[src/rtl/hsv_core_pkg.sv]
// Shared core types for the memory unit: address-stage transactions, uop metadata,
// response records, trap cause codes and load-data extraction.
package hsv_core_pkg;

  typedef enum logic [1:0] {
    MEM_BYTE = 2'd0,
    MEM_HALF = 2'd1,
    MEM_WORD = 2'd2
  } mem_size_t;

  typedef struct packed {
    logic [4:0]  rd;
    logic [31:0] pc;
    mem_size_t   size;
    logic        sign_extend;
  } mem_data_t;

  typedef struct packed {
    mem_data_t   mem_data;
    logic [31:0] address;
    logic [1:0]  read_shift;
    logic        is_memory;
    logic        is_write;
    logic        unaligned_address;
  } read_write_t;

  typedef struct packed {
    logic [31:0] result;
    mem_data_t   mem_data;
    logic        trap;
    logic [3:0]  cause;
    logic [31:0] tval;
  } mem_resp_t;

  localparam logic [3:0] EXC_LOAD_MISALIGNED  = 4'd4;
  localparam logic [3:0] EXC_LOAD_FAULT       = 4'd5;
  localparam logic [3:0] EXC_STORE_MISALIGNED = 4'd6;
  localparam logic [3:0] EXC_STORE_FAULT      = 4'd7;

  localparam logic [1:0] AXI_RESP_OKAY = 2'b00;

  // Shift the addressed byte lane down to bit 0, then zero/sign extend by access size.
  function automatic logic [31:0] extend_load(input logic [31:0] rdata,
                                              input logic [1:0]  shift,
                                              input mem_size_t   size,
                                              input logic        sext);
    logic [31:0] s;
    s = rdata >> {shift, 3'b000};
    case (size)
      MEM_BYTE: extend_load = {{24{sext & s[7]}}, s[7:0]};
      MEM_HALF: extend_load = {{16{sext & s[15]}}, s[15:0]};
      default:  extend_load = s;
    endcase
  endfunction

endpackage

[src/rtl/hsv_core_mem_response_queue.sv]
// In-order FIFO of outstanding address-stage transactions; a full flag separates
// full from empty when the wrapping pointers coincide.
module hsv_core_mem_response_queue
  import hsv_core_pkg::*;
#(
  parameter int Depth = 4
) (
  input  logic        clk_core,
  input  logic        rst_core,
  input  logic        flush,
  input  logic        push,
  input  read_write_t push_data,
  input  logic        pop,
  output read_write_t head,
  output logic        full,
  output logic        empty
);

  localparam int PtrW = $clog2(Depth);

  read_write_t           mem [Depth];
  logic [PtrW-1:0]       wptr;
  logic [PtrW-1:0]       rptr;
  logic                  do_push;
  logic                  do_pop;

  assign empty   = (wptr == rptr) && !full;
  assign do_push = push && !full;
  assign do_pop  = pop && !empty;
  assign head    = mem[rptr];

  always_ff @(posedge clk_core) begin
    if (rst_core || flush) begin
      wptr <= '0;
      rptr <= '0;
      full <= 1'b0;
    end else begin
      if (do_push) wptr <= wptr + PtrW'(1);
      if (do_pop)  rptr <= rptr + PtrW'(1);
      if (do_push && !do_pop)
        full <= ((wptr + PtrW'(1)) == rptr);
      else if (do_pop && !do_push)
        full <= 1'b0;
    end
  end

  always_ff @(posedge clk_core) begin
    if (do_push) mem[wptr] <= push_data;
  end

endmodule

[src/rtl/hsv_core_mem_response.sv]
// Memory response stage: matches queued transactions to dmem R/B responses, extracts
// load data, raises faults, and drops responses orphaned by a flush.
module hsv_core_mem_response
  import hsv_core_pkg::*;
#(
  parameter int QueueDepth  = 4,
  parameter int MaxInflight = 8
) (
  input  logic        clk_core,
  input  logic        rst_core,
  input  logic        flush,
  input  read_write_t transaction,
  input  logic        response_valid_i,
  output logic        response_stall_o,
  input  logic        req_issued_i,
  input  logic        mem_rvalid,
  input  logic [31:0] mem_rdata,
  input  logic [1:0]  mem_rresp,
  output logic        mem_rready,
  input  logic        mem_bvalid,
  input  logic [1:0]  mem_bresp,
  output logic        mem_bready,
  input  logic        commit_stall,
  output logic        valid_o,
  output logic [31:0] result_o,
  output mem_data_t   mem_data_o,
  output logic        trap_o,
  output logic [3:0]  trap_cause_o,
  output logic [31:0] trap_value_o
);

  localparam int CntW = $clog2(MaxInflight + 1);

  read_write_t     head;
  logic            q_full;
  logic            q_empty;
  logic            push;
  logic            pop;
  logic            head_trap_only;
  logic            head_read;
  logic            head_write;
  logic            out_valid;
  logic            out_can_load;
  logic            discarding;
  logic            r_accept;
  logic            b_accept;
  mem_resp_t       out_q;
  mem_resp_t       out_d;
  logic [CntW-1:0] inflight_cnt;
  logic [CntW-1:0] discard_cnt;
  logic [CntW-1:0] discard_dec;
  logic [CntW-1:0] discard_nxt;
  logic [CntW:0]   inflight_sum;
  logic            unused_addr_lsb;

  hsv_core_mem_response_queue #(.Depth(QueueDepth)) u_queue (
    .clk_core  (clk_core),
    .rst_core  (rst_core),
    .flush     (flush),
    .push      (push),
    .push_data (transaction),
    .pop       (pop),
    .head      (head),
    .full      (q_full),
    .empty     (q_empty)
  );

  assign response_stall_o = q_full;
  assign push             = response_valid_i && !q_full && !flush;

  assign head_trap_only = !q_empty && (head.unaligned_address || !head.is_memory);
  assign head_read      = !q_empty && !head_trap_only && !head.is_write;
  assign head_write     = !q_empty && !head_trap_only && head.is_write;

  assign out_can_load = !out_valid || !commit_stall;
  assign discarding   = (discard_cnt != '0);

  assign mem_rready = discarding || (head_read && out_can_load);
  assign mem_bready = discarding || (head_write && out_can_load);
  assign r_accept   = mem_rvalid && mem_rready;
  assign b_accept   = mem_bvalid && mem_bready;

  // Trap-only heads never touch the bus, so they may retire even while discarding.
  assign pop = !flush && out_can_load &&
               (head_trap_only ||
                (!discarding && ((head_read && mem_rvalid) || (head_write && mem_bvalid))));

  always_comb begin
    out_d          = '0;
    out_d.mem_data = head.mem_data;
    out_d.tval     = {head.address[31:2], head.read_shift};
    if (head.unaligned_address) begin
      out_d.trap  = 1'b1;
      out_d.cause = head.is_write ? EXC_STORE_MISALIGNED : EXC_LOAD_MISALIGNED;
    end else if (!head.is_memory) begin
      out_d.trap  = 1'b1;
      out_d.cause = head.is_write ? EXC_STORE_FAULT : EXC_LOAD_FAULT;
    end else if (head.is_write) begin
      if (mem_bresp != AXI_RESP_OKAY) begin
        out_d.trap  = 1'b1;
        out_d.cause = EXC_STORE_FAULT;
      end
    end else if (mem_rresp != AXI_RESP_OKAY) begin
      out_d.trap  = 1'b1;
      out_d.cause = EXC_LOAD_FAULT;
    end else begin
      out_d.result = extend_load(mem_rdata, head.read_shift,
                                 head.mem_data.size, head.mem_data.sign_extend);
    end
  end

  always_ff @(posedge clk_core) begin
    if (rst_core) begin
      out_valid <= 1'b0;
      out_q     <= '0;
    end else if (flush) begin
      out_valid <= 1'b0;
    end else if (out_can_load) begin
      out_valid <= pop;
      if (pop) out_q <= out_d;
    end
  end

  assign valid_o      = out_valid;
  assign result_o     = out_q.result;
  assign mem_data_o   = out_q.mem_data;
  assign trap_o       = out_valid && out_q.trap;
  assign trap_cause_o = out_q.cause;
  assign trap_value_o = out_q.tval;

  always_comb begin
    inflight_sum = {1'b0, inflight_cnt} + (CntW+1)'(req_issued_i)
                   - (CntW+1)'(r_accept) - (CntW+1)'(b_accept);
    discard_dec  = CntW'(r_accept) + CntW'(b_accept);
    discard_nxt  = (discard_cnt > discard_dec) ? (discard_cnt - discard_dec) : '0;
  end

  // On flush every response still owed by the bus belongs to a squashed transaction.
  always_ff @(posedge clk_core) begin
    if (rst_core) begin
      inflight_cnt <= '0;
      discard_cnt  <= '0;
    end else begin
      inflight_cnt <= inflight_sum[CntW-1:0];
      if (flush)
        discard_cnt <= inflight_sum[CntW-1:0];
      else if (discarding)
        discard_cnt <= discard_nxt;
    end
  end

  always_ff @(posedge clk_core) begin
    if (!rst_core) assert (inflight_sum <= (CntW+1)'(MaxInflight));
  end

  assign unused_addr_lsb = ^head.address[1:0];

endmodule

[config.mk]
export PLATFORM = ihp-sg13g2
export DESIGN_NAME = hsv_core_mem_response
export DESIGN_NICKNAME = d
export VERILOG_FILES = /design/src/rtl/hsv_core_pkg.sv /design/src/rtl/hsv_core_mem_response_queue.sv /design/src/rtl/hsv_core_mem_response.sv
export SDC_FILE = /design/constraint.sdc
export NUM_CORES = 1
export LEC_CHECK = 0
export BUFFER_PORTS_ARGS = -buffer_cell sg13g2_buf_2
export CORE_MARGIN = 22
export CORE_UTILIZATION = 52
export DETAILED_ROUTE_END_ITERATION = 8
export PLACE_DENSITY_LB_ADDON = 0.15
export REMOVE_ABC_BUFFERS = 1
export SETUP_SLACK_MARGIN = 0.1
export SYNTH_ARGS = -nofsm -noshare
export SYNTH_HDL_FRONTEND = slang
export SYNTH_SLANG_ARGS = --single-unit
[constraint.sdc]
create_clock -name clk_core -period 1.5 [get_ports clk_core]
set_input_delay 0.15 -clock clk_core [delete_from_list [all_inputs] [get_ports clk_core]]
set_output_delay 0.15 -clock clk_core [all_outputs]
set_load 0.05 [all_outputs]
### Word level (Yosys, flattened, before mapping)

Memories as Yosys holds them, arrays and structs flattened. A register that Yosys moved wholly into a read port is not among the register bits.
Index checks and enable logic that the tools add are counted.

| word-level totals | value |
|---|---|
| word-level logic and storage cells | 98 |
| register bits | 123 |
| input bits | 121 |
| memories kept | 1 |
| bits in writable memories | 308 |

| operators by class | value |
|---|---|
| shift operators | 1 |
| reduce and logical (&&, ||, !) cells | 47 |
| bitwise gates (word level) | 3 |
| $add $sub $neg | 7 |
| multiplexer cells | 21 |
| magnitude comparators | 1 |
| equality and inequality tests | 3 |

Memories:

| name | words | bits a word | read ports | clocked after Yosys merged registers in | write ports | line | source |
|---|---|---|---|---|---|---|---|
| u_queue.mem | 4 | 77 | 1 | 1 | 1 | hsv_core_mem_response_queue.sv:21 | `read_write_t mem [Depth];` |

Operator list:

| cell | number |
|---|---|
| $mux W32 | 4 |
| $pmux W32 S2 | 1 |
| $shr A32 B5 Y32 | 1 |
| $mux W5 | 5 |
| $logic_and A1 B1 Y1 | 21 |
| $mux W4 | 3 |
| $logic_not A1 Y1 | 11 |
| $mux W2 | 4 |
| $reduce_bool A2 Y1 | 4 |
| $sub A4 B1 Y4 | 2 |
| $logic_or A1 B1 Y1 | 7 |
| $add A2 B1 Y2 const B | 2 |
| $add A4 B1 Y4 | 1 |
| $eq A2 B2 Y1 | 2 |
| $gt A4 B2 Y1 | 1 |
| $mux W1 | 4 |
| $reduce_bool A4 Y1 | 1 |
| $sub A4 B2 Y4 | 1 |
| $reduce_and A3 Y1 | 1 |
| $add A1 B1 Y2 | 1 |
| $and A1 B1 Y1 | 2 |
| $eq A2 B1 Y1 const B | 1 |
| $logic_not A2 Y1 | 1 |
| $reduce_or A2 Y1 | 1 |
| $not A1 Y1 | 1 |

### Depth between registers and ports, before layout

Gate-level depths: netlist of the first run.

| logic depth | value |
|---|---|
| depth in word-level cells | 16 |
| depth in mapped cells | 13 |

### By module

Synthesis of the first run repeated with hierarchy kept, for this count alone.

| unflattened totals | value |
|---|---|
| cell total of the unflattened synthesis | 1,455 |
| area total of the unflattened synthesis | 36,258.7 µm² |

Modules (own cells, without submodules):

| module | cells each | sequential area each (µm²) | area an instance (µm²) | instances |
|---|---|---|---|---|
| hsv_core_mem_response_queue | 793 | 15,431.5 | 25,543.1 | 1 |
| hsv_core_mem_response | 662 | 5,682.7 | 10,715.5 | 1 |

### Worst setup path after synthesis of the first run

Ideal clock, no wire load.

| timing | value |
|---|---|
| kind | register -> register |
| start point | register with a tool-made name |
| end point | register out_q (netlist bit result_o[24]) |
| required time | 1.380 ns |
| path slack | -0.044 ns |
| stages on the path, launching flop included | 14 |
| period minus slack after synthesis | 1.544 ns |
| arrival | 1.424 ns |
| cells stage by stage | dfrbpq_1 buf_16 mux4_1 buf_4 nor3_2 and2_2 buf_8 inv_4 nor4_2 buf_8 nand3_1 buf_4 buf_16 nand3_1 |

RTL lines:

| item | line | source |
|---|---|---|
| end signal, assigned | hsv_core_mem_response.sv:120 | `if (pop) out_q <= out_d;` |
| end, declared | hsv_core_mem_response.sv:47 | `mem_resp_t out_q;` |

==> results of run 1 <==
-- critical path, cell delays in order, from the launching register on --
cell and delay (ns):
dfrbpq_2 0.20, buf_8 0.08, mux4_1 0.24, nor2b_2 0.08, nand3_1 0.14, buf_1 0.11, buf_2 0.07, buf_1 0.07
a21o_2 0.18, o21ai_1 0.13, a21o_1 0.11, mux2_1 0.15
-- path summary, 6_finish.rpt --
kind                                          end  depth (start not counted)             from  slack (ns)
worst min register to register    trap_value_o[5]                          2  trap_value_o[5]        0.29
worst max register to register    inflight_cnt[1]                         11         register       -0.19
worst min-delay path            u_queue.mem[3][1]                          2   transaction[1]        0.04
worst max-delay path              inflight_cnt[1]                         11         register       -0.19
-- timing repair --
action	in CTS	in global routing
endpoints found under the setup margin	122	153
gates resized for setup	257	48
hold endpoints to repair	197	15
pin swaps	98	14
setup buffers	34	4
hold buffers	70	7
-- power by group --
part	switching (uW)	internal, uW	total, uW
clock network	3220	5830	9040
registers	490	17000	17500
logic	1600	2010	3610
-- flip-flops by register name (all words and copies together) (netlist names), 2 cells and up, named ones only --
signal,cells
discard_cnt,4
inflight_cnt,4
mem_data_o,40
result_o,32
trap_cause_o,2
trap_value_o,32
u_queue.mem,300
u_queue.rptr,2
u_queue.wptr,2
-- per-stage QoR --
stage	setup WS (ns)	power, uW
global route	-0.286	30900
detailed placement	-0.172	20600
CTS	-0.153	30100
global placement	-0.143	20500
floorplan	-4.92	19800
finish	-0.185	30100
-- layout make-up --
cell class / instances / area, um2
Clock buffer: 65 / 2750
Clock inverter: 1 / 5.44
Fill cell: 2765 / 19200
Inverter: 12 / 70.8
Multi-Input combinational cell: 880 / 13900
Sequential cell: 423 / 20700
Tie cell: 424 / 3080
Timing Repair Buffer: 558 / 7110
-- per-layer routing --
layer,track usage (%),vias to the layer above,part of all wire (%)
Metal5,0,-,0
Metal4,0,0,0.84
Metal3,16.2,108,46
Metal2,22.8,5927,53
Metal1,-,6973,-
-- cell families (layout without fill, tap and decap cells) --
| family | count (synthesis) | count (layout) | share of synthesized area (%) |
|---|---|---|---|
| buf+inv | 144 | 636 | 4.29 |
| mux | 409 | 409 | 25.4 |
| xor+xnor | 11 | 11 | 0.453 |
| other cells | 2 | 424 | 0.0412 |
| compound gates | 144 | 144 | 3.88 |
| simple gates | 316 | 316 | 7.21 |
| flops | 423 | 423 | 58.8 |
-- placed cells by master, fill, tap and decap left out, drive strengths merged --
cell type    netlist  routed
xnor2              6       6
o21ai             25      25
or2                2       2
tielo              1       1
dlygate4sd3        0      77
a21oi             96      96
tiehi              1     423
nand3b             3       3
nor2              34      34
and2               5       5
xor2               5       5
a221oi             2       2
nand2            188     188
inv               12      13
nor2b              6       6
nand2b             4       4
mux4              76      76
nor3              16      16
nor4               6       6
or4                1       1
nand4              1       1
nand3             46      46
and3               1       1
a22oi             17      17
a21o               4       4
or3                3       3
mux2             333     333
buf              132     546
dfrbpq           423     423
==> results.cfg, run 1 <==
[timing]
grt_setup_unrepaired = yes
fmax_ghz = 0.593
hold_viol_final = 0
setup_violations = 119
fin_crit_ns = 1.69
fin_setup_tns_ns = -10.34
min_period_over_period_pct = 112
holdWs_ns = 0.0363
drv_fanout = 0
slew_viol_final = 0
worst_pin_slew_ns = 0.468
worst_slew_margin_rel_pct = 81.3
skew_ns = 0.0122
fin_ws_ns = -0.185

[drt]
viasPerCell = 5.50
wl_metal4_um = 581
drt_iter0_markers = 563
wl_per_cell_um = 29.4
firstDrtPassIters = 5
vias = 13000
drc = 0
drt-metal2-wl_um = 36600
postRouteAntennaNets = 0
wl_metal3_um = 32300
drt_wl_total_um = 69400

[global_route]
grt_use_total_pct = 9.59
globalRouteOverflowTotal = 0
grt_max_degree = 9
grt_pass1_wl_um = 105000
antenna_found_initial = 0
grt_pass1_vias = 14500

[critical_path]
crit_required_ns = 1.72
critPathLaunchType = register
crit_fanout = 6
cp_data_arrival_time_ns = 1.91
critical_path_class = register to register
end_kind = register

[status]
violations = negative setup slack
status = complete, but fails checks

[logic_synthesis]
synthFlopType = dfrbpq_1
synth_seq_area_share_pct = 58.8
synth.yosys.warnings = 1
synth_most_common_cell = dfrbpq_1
postSynthAreaPerCell_um2 = 24.3
synth_top_area_cell = dfrbpq_1
synth-seq-cells = 423
synth_cell_type_count = 40
postSynthCellCount = 1449
synth_top_area_share_pct = 58.8
synthTopCellsByCount = 423 x dfrbpq_1, 333 x mux2_1, 187 x nand2_1, 95 x a21oi_1, 76 x mux4_1
synth_area_mm2 = 0.0353
synth_area_leaders = dfrbpq_1 59%, mux2_1 17%, mux4_1 8.2%

[layout]
area_delta_synth_final_pct = 35.1
drive_gt1_share_pct = 26.8
fin_nets = 2482
layout.cells.non_filler = 2363
finish.utilization_pct = 71.2
final_area_mm2 = 0.0476
n_antenna_cell = 0

[pwr]
leakage_uw = 1.61
power-per-cell-area_mw_per_mm2 = 633
peakVddDrop_v = 0.00734

[die]
die_w_um = 304
design.core.area_mm2 = 0.0669
die-area_mm2 = 0.0927
initial_core_util_pct = 52.7
ios = 234
taps = 0
rows = 68
die_h_um = 304

[cts]
clk_latency_ns = 0.35
path_clk_slew_ns = 0.03
cts_buffers = 62
clockBufferDepth = 3
cts_tree = built
cts_root_buffer = buf_8
cts_sinks = 423
htreeDepth = 3

[place]
port_buffers = 230
place_congestion = 0.574
dpl_cell_area_mm2 = 0.0412
post-dp-hpwl_um = 51600
place_inst = 2182

[worst_hold_path]
hold_path.class = input port to register

[flow_run]
cap_violations = 0
No activity file was read; power rests on OpenSTA's default activity.
==> run 2, diff against run 1 <==
--- a/config.mk
+++ b/config.mk
@@ -15,3 +15,4 @@
 export SYNTH_ARGS = -nofsm -noshare
 export SYNTH_HDL_FRONTEND = slang
 export SYNTH_SLANG_ARGS = --single-unit
+export TNS_END_PERCENT = 50
==> run 2 against run 1 <==
Against the previous run:
- the run still ends with negative setup slack unresolved
- final cell count decreased by 0.17%
- clock power about the same
- wire length fell by 0.64%
- worst hold slack got worse by 0.0012 ns
- sequential cell count stayed put
- global-route usage fell by 0.092 points
- largest cell class unchanged
- largest power group unchanged
==> results.cfg, run 2 (same netlist as run 1, synthesis figures left out) <==
[drt]
wl_per_cell_um = 29.2
drt_iter0_markers = 525
drt-metal2-wl_um = 36600
postRouteAntennaNets = 0
firstDrtPassIters = 4
vias = 12900
viasPerCell = 5.48
wl_metal3_um = 32000
drt_wl_total_um = 69000
drc = 0
wl_metal4_um = 360

[timing]
skew_ns = 0.00965
fin_crit_ns = 1.66
setup_violations = 115
hold_viol_final = 0
slew_viol_final = 0
grt_setup_unrepaired = yes
min_period_over_period_pct = 111
worst_pin_slew_ns = 0.474
holdWs_ns = 0.0351
drv_fanout = 0
fin_ws_ns = -0.160
fmax_ghz = 0.602
worst_slew_margin_rel_pct = 81.1

[critical_path]
critical_path_class = register to register
crit_fanout = 6
cp_data_arrival_time_ns = 1.89
r2r_slack_ns = -0.16
critPathLaunchType = register
crit_required_ns = 1.73
end_kind = register

[layout]
layout.cells.non_filler = 2359
fin_nets = 2478
final_cell_mix = 423 x tiehi, 421 x dfrbpq_1, 333 x mux2_1
area_delta_synth_final_pct = 34.2
n_antenna_cell = 0
largest_register_ff_count = 300
drive_gt1_share_pct = 25.1
regMostFlops = u_queue.mem
final_common_cell = tiehi

[die]
ios = 234
design.core.area_mm2 = 0.0669
initial_core_util_pct = 52.7
taps = 0
die_h_um = 304
die_w_um = 304
rows = 68
die-area_mm2 = 0.0927

[pwr]
power-per-cell-area_mw_per_mm2 = 637
intPower_uw = 24800
share_comb_of_total_power_pct = 11.9
clkPwrFrac_pct = 30.0
peakVddDrop_v = 0.00763
seqPwrFrac_pct = 58.1
p_sw_share_pct = 17.6
p_total_uw = 30100
leakage_uw = 1.63
p_sw_uw = 5300

[cts]
path_clk_slew_ns = 0.03
htreeDepth = 3
clk_latency_ns = 0.35
clockBufferDepth = 3
cts_sinks = 423
cts_root_buffer = buf_8
cts_buffers = 62
cts_tree = built

[global_route]
grt_max_degree = 9
antenna_found_initial = 0
grt_pass1_vias = 14400
grt_use_total_pct = 9.50
grt_pass1_wl_um = 104000
globalRouteOverflowTotal = 0

[place]
place_congestion = 0.574
port_buffers = 230
post-dp-hpwl_um = 51600
place_inst = 2182

[status]
status = complete, but fails checks
violations = negative setup slack

[flow_run]
cap_violations = 0

[worst_hold_path]
hold_path.class = input port to register
run 2: cell types whose count changed in the layout (fill, tap and decap cells not counted), sizes merged:
| cell | change |
|---|---|
| buf | -4 |
run 2: worst max-delay path: stages, from the launching register on:
cell and delay [ns]:
dfrbpq_2 0.20, buf_8 0.08, mux4_1 0.25, nor2b_2 0.08, nand3_1 0.13, buf_1 0.10
buf_1 0.06, buf_1 0.06, a21o_2 0.18, o21ai_1 0.13, a21o_1 0.11, mux2_1 0.15
run 2: cell type report:
cell class / count / area (um2)
Inverter: 12 / 70.8
Sequential cell: 423 / 20700
Tie cell: 424 / 3080
Timing Repair Buffer: 554 / 6960
Clock inverter: 1 / 5.44
Multi-Input combinational cell: 880 / 13700
Fill cell: 2749 / 19600
Clock buffer: 65 / 2750
run 2: power groups by stage:
stage,registers (uW),logic (uW),clock network [uW]
after floorplan,17600,2160,0
after global placement,17600,2980,0
final,17500,3580,9050
after CTS,17500,3430,9100
after global routing,17600,3850,9450
after detailed placement,17600,3020,0
run 2: final timing paths:
path,depth (start not counted),to,start
hold reg to reg,2,mem_data_o[5],mem_data_o[5]
hold / removal,2,u_queue.mem[3][1],transaction[1]
setup / recovery,11,inflight_cnt[1],register
setup reg to reg,11,inflight_cnt[1],register
run 2: layer usage:
metal   GRT usage (%)  vias to the layer above  part of all wire, %
Metal5              0                        -                    0
Metal3           16.2                       87                   46
Metal4              0                        0                 0.52
Metal1              -                     6968                    -
Metal2           22.4                     5879                   53
run 2: repair_timing:
| item | CTS | global route |
|---|---|---|
| endpoints found under the hold margin | 197 | 15 |
| endpoints found under the setup margin | 122 | 150 |
| hold buffers | 70 | 7 |
| resized for setup | 180 | 79 |
| pin swaps | 67 | 56 |
| cloned | 0 | 0 |
| setup buffers | 28 | 6 |
run 2: stage by stage:
| stage | utilization (%) | TNS (ns) | instance area (um2) | setup WS (ns) |
|---|---|---|---|---|
| finish | 70.7 | -10.39 | 47300 | -0.160 |
| global route | 70.7 | -21.75 | 47300 | -0.286 |
| CTS | 69.7 | -6.60 | 46600 | -0.153 |
| detailed placement | 61.7 | -13.24 | 41200 | -0.172 |
| global placement | 61.7 | -8.39 | 41200 | -0.143 |
| floorplan | - | -1439.03 | 36900 | -4.92 |
==> run 3, diff against run 2 <==
--- a/config.mk
+++ b/config.mk
@@ -6,7 +6,6 @@
 export NUM_CORES = 1
 export LEC_CHECK = 0
 export BUFFER_PORTS_ARGS = -buffer_cell sg13g2_buf_2
-export CORE_MARGIN = 22
 export CORE_UTILIZATION = 52
 export DETAILED_ROUTE_END_ITERATION = 8
 export PLACE_DENSITY_LB_ADDON = 0.15
==> run 3 against run 2 <==
Against the previous run:
- core utilization down 0.19 points
- wire length shrank 2.5%
- sequential share of layout area grew 0.19 points
- first-iteration DRC count increased by 6.7%
- clock power barely moved
- the run still ends with negative setup slack unresolved
- non-clock buffer count grew 2
- sequential power about the same
- largest cell class unchanged
- combinational power is essentially flat
- global-route usage is 0.40 points higher
- critical path type is now register to output port
- total power fell by 0.18%
- count of clock-buffer cells in the layout is the same
- critical endpoint is now mem_bready
==> results.cfg, run 3 (same netlist as run 1, synthesis figures left out) <==
[cts]
cts_buffers = 62
cts_tree = built
path_clk_slew_ns = 0.03
clk_latency_ns = 0.35
cts_root_buffer = buf_8
cts_sinks = 423
htreeDepth = 3
clockBufferDepth = 3

[timing]
fin_setup_tns_ns = -5.96
slew_viol_final = 0
worst_pin_slew_ns = 0.447
fin_crit_ns = 1.62
holdWs_ns = 0.0306
worst_slew_margin_rel_pct = 82.2
fin_ws_ns = -0.121
setup_violations = 110
grt_setup_unrepaired = yes
drv_fanout = 0
fmax_ghz = 0.617
min_period_over_period_pct = 108
hold_viol_final = 0
skew_ns = 0.0117

[die]
rows = 68
taps = 0
die-area_mm2 = 0.0873
design.core.area_mm2 = 0.0667
die_w_um = 295
die_h_um = 295
ios = 234
initial_core_util_pct = 52.8

[drt]
firstDrtPassIters = 5
postRouteAntennaNets = 0
viasPerCell = 5.51
drt_iter0_markers = 560
drt_wl_total_um = 67300
drc = 0
vias = 13000
wl_per_cell_um = 28.5

[place]
place_inst = 2187
dpl_cell_area_mm2 = 0.0414
place_congestion = 0.557
post-dp-hpwl_um = 50700
port_buffers = 230

[pwr]
power-per-cell-area_mw_per_mm2 = 638
leakage_uw = 1.62
peakVddDrop_v = 0.0161

[layout]
final_common_cell = tiehi
fin_nets = 2480
n_fill_cell = 2771
regMostFlops = u_queue.mem
largest_register_ff_count = 300
final_area_mm2 = 0.0471
n_antenna_cell = 0
final_cell_mix = 423 x tiehi, 422 x dfrbpq_1, 333 x mux2_1
drive_gt1_share_pct = 23.9
area_delta_synth_final_pct = 33.6
layout.cells.non_filler = 2361

[flow_run]
cap_violations = 0

[worst_hold_path]
hold_path.class = input port to register

[critical_path]
critPathLaunchType = register
path_delay_family = buffers and inverters
critical_path_class = register to output port
crit_fanout = 4
path_cells = buf_8 -> mux4_1 -> nor2b_2 -> nand3_1 -> buf_2 -> o21ai_1 -> buf_4
critPathBufInv = 3
crit_required_ns = 1.35
max_stage_delay_ns = 0.22
cp_data_arrival_time_ns = 1.47
end_kind = output port
critPathSlowestCell = mux4_1

[global_route]
grt_pass1_vias = 14300
use_metal3_pct = 16.9
grt_use_total_pct = 9.90
grtUsagemetal4_pct = 0.0632
use_metal2_pct = 23.2
antenna_found_initial = 0
globalRouteOverflowTotal = 0
top_usage_layer = Metal2
grt_pass1_wl_um = 104000
grt_max_degree = 9

[status]
status = complete, but fails checks
violations = negative setup slack
run 3: cell types whose count changed in the layout (fill, tap and decap cells not counted), sizes merged:
| cell | change |
|---|---|
| buf | +10 |
| dlygate4sd3 | -8 |
run 3: area by class of cell:
type | instances | area, um2 | share of cell area, %
clock buffer | 65 | 2750 | 5.84
clock inverter | 1 | 5.44 | 0.0116
inverter | 12 | 70.8 | 0.150
multi-input combinational | 880 | 13500 | 28.7
sequential | 423 | 20700 | 44.0
tie | 424 | 3080 | 6.53
timing repair buffer | 556 | 6940 | 14.7
run 3: path summary, 6_finish.rpt:
kind	startpoint	end	slack [ns]	cells past startpoint
worst max-delay path	register	mem_bready	-0.12	7
worst max register to register	register	result_o[23]	-0.11	11
worst min-delay path	transaction[16]	u_queue.mem[2][16]	0.03	2
worst min register to register	mem_data_o[29]	mem_data_o[29]	0.29	2
run 3: per-layer routing:
layer	up-vias	share of wire, %	wire, um
Metal5	-	0	0
Metal4	0	1.0	696
Metal3	109	47	31600
Metal2	5924	52	34900
Metal1	6979	-	-
run 3: stage by stage:
| step | setup slack [ns] | total power, uW | utilization, % |
|---|---|---|---|
| final | -0.121 | 30100 | 70.6 |
| after global routing | -0.246 | 30900 | 70.6 |
| after CTS | -0.148 | 30000 | 69.7 |
| after detailed placement | -0.183 | 20700 | 62.1 |
| after global placement | -0.113 | 20600 | 62.1 |
| after floorplan | -4.92 | 19800 | - |
run 3: where the power goes:
group / total [uW] / internal (uW) / switching, uW
clock network: 9030 / 5830 / 3200
logic: 3550 / 1980 / 1570
registers: 17500 / 17000 / 479
run 3: worst reg2reg max path, stage by stage (launching register included):
cell and delay (ns):
dfrbpq_2 0.20, buf_8 0.09, mux4_1 0.22, nor2b_2 0.13
buf_1 0.10, and2_2 0.13, inv_4 0.03, nor4_2 0.15
buf_8 0.12, nand3_1 0.14, buf_4 0.14, nand3_1 0.04
run 3: what timing repair did:
action                                  4_1_cts  5_1_grt
cloned                                        0        0
pin swaps                                    48       22
resized for setup                           149       56
endpoints found under the hold margin       144       12
setup buffers                                29       10
hold buffers                                 60        9
endpoints found under the setup margin      122      194
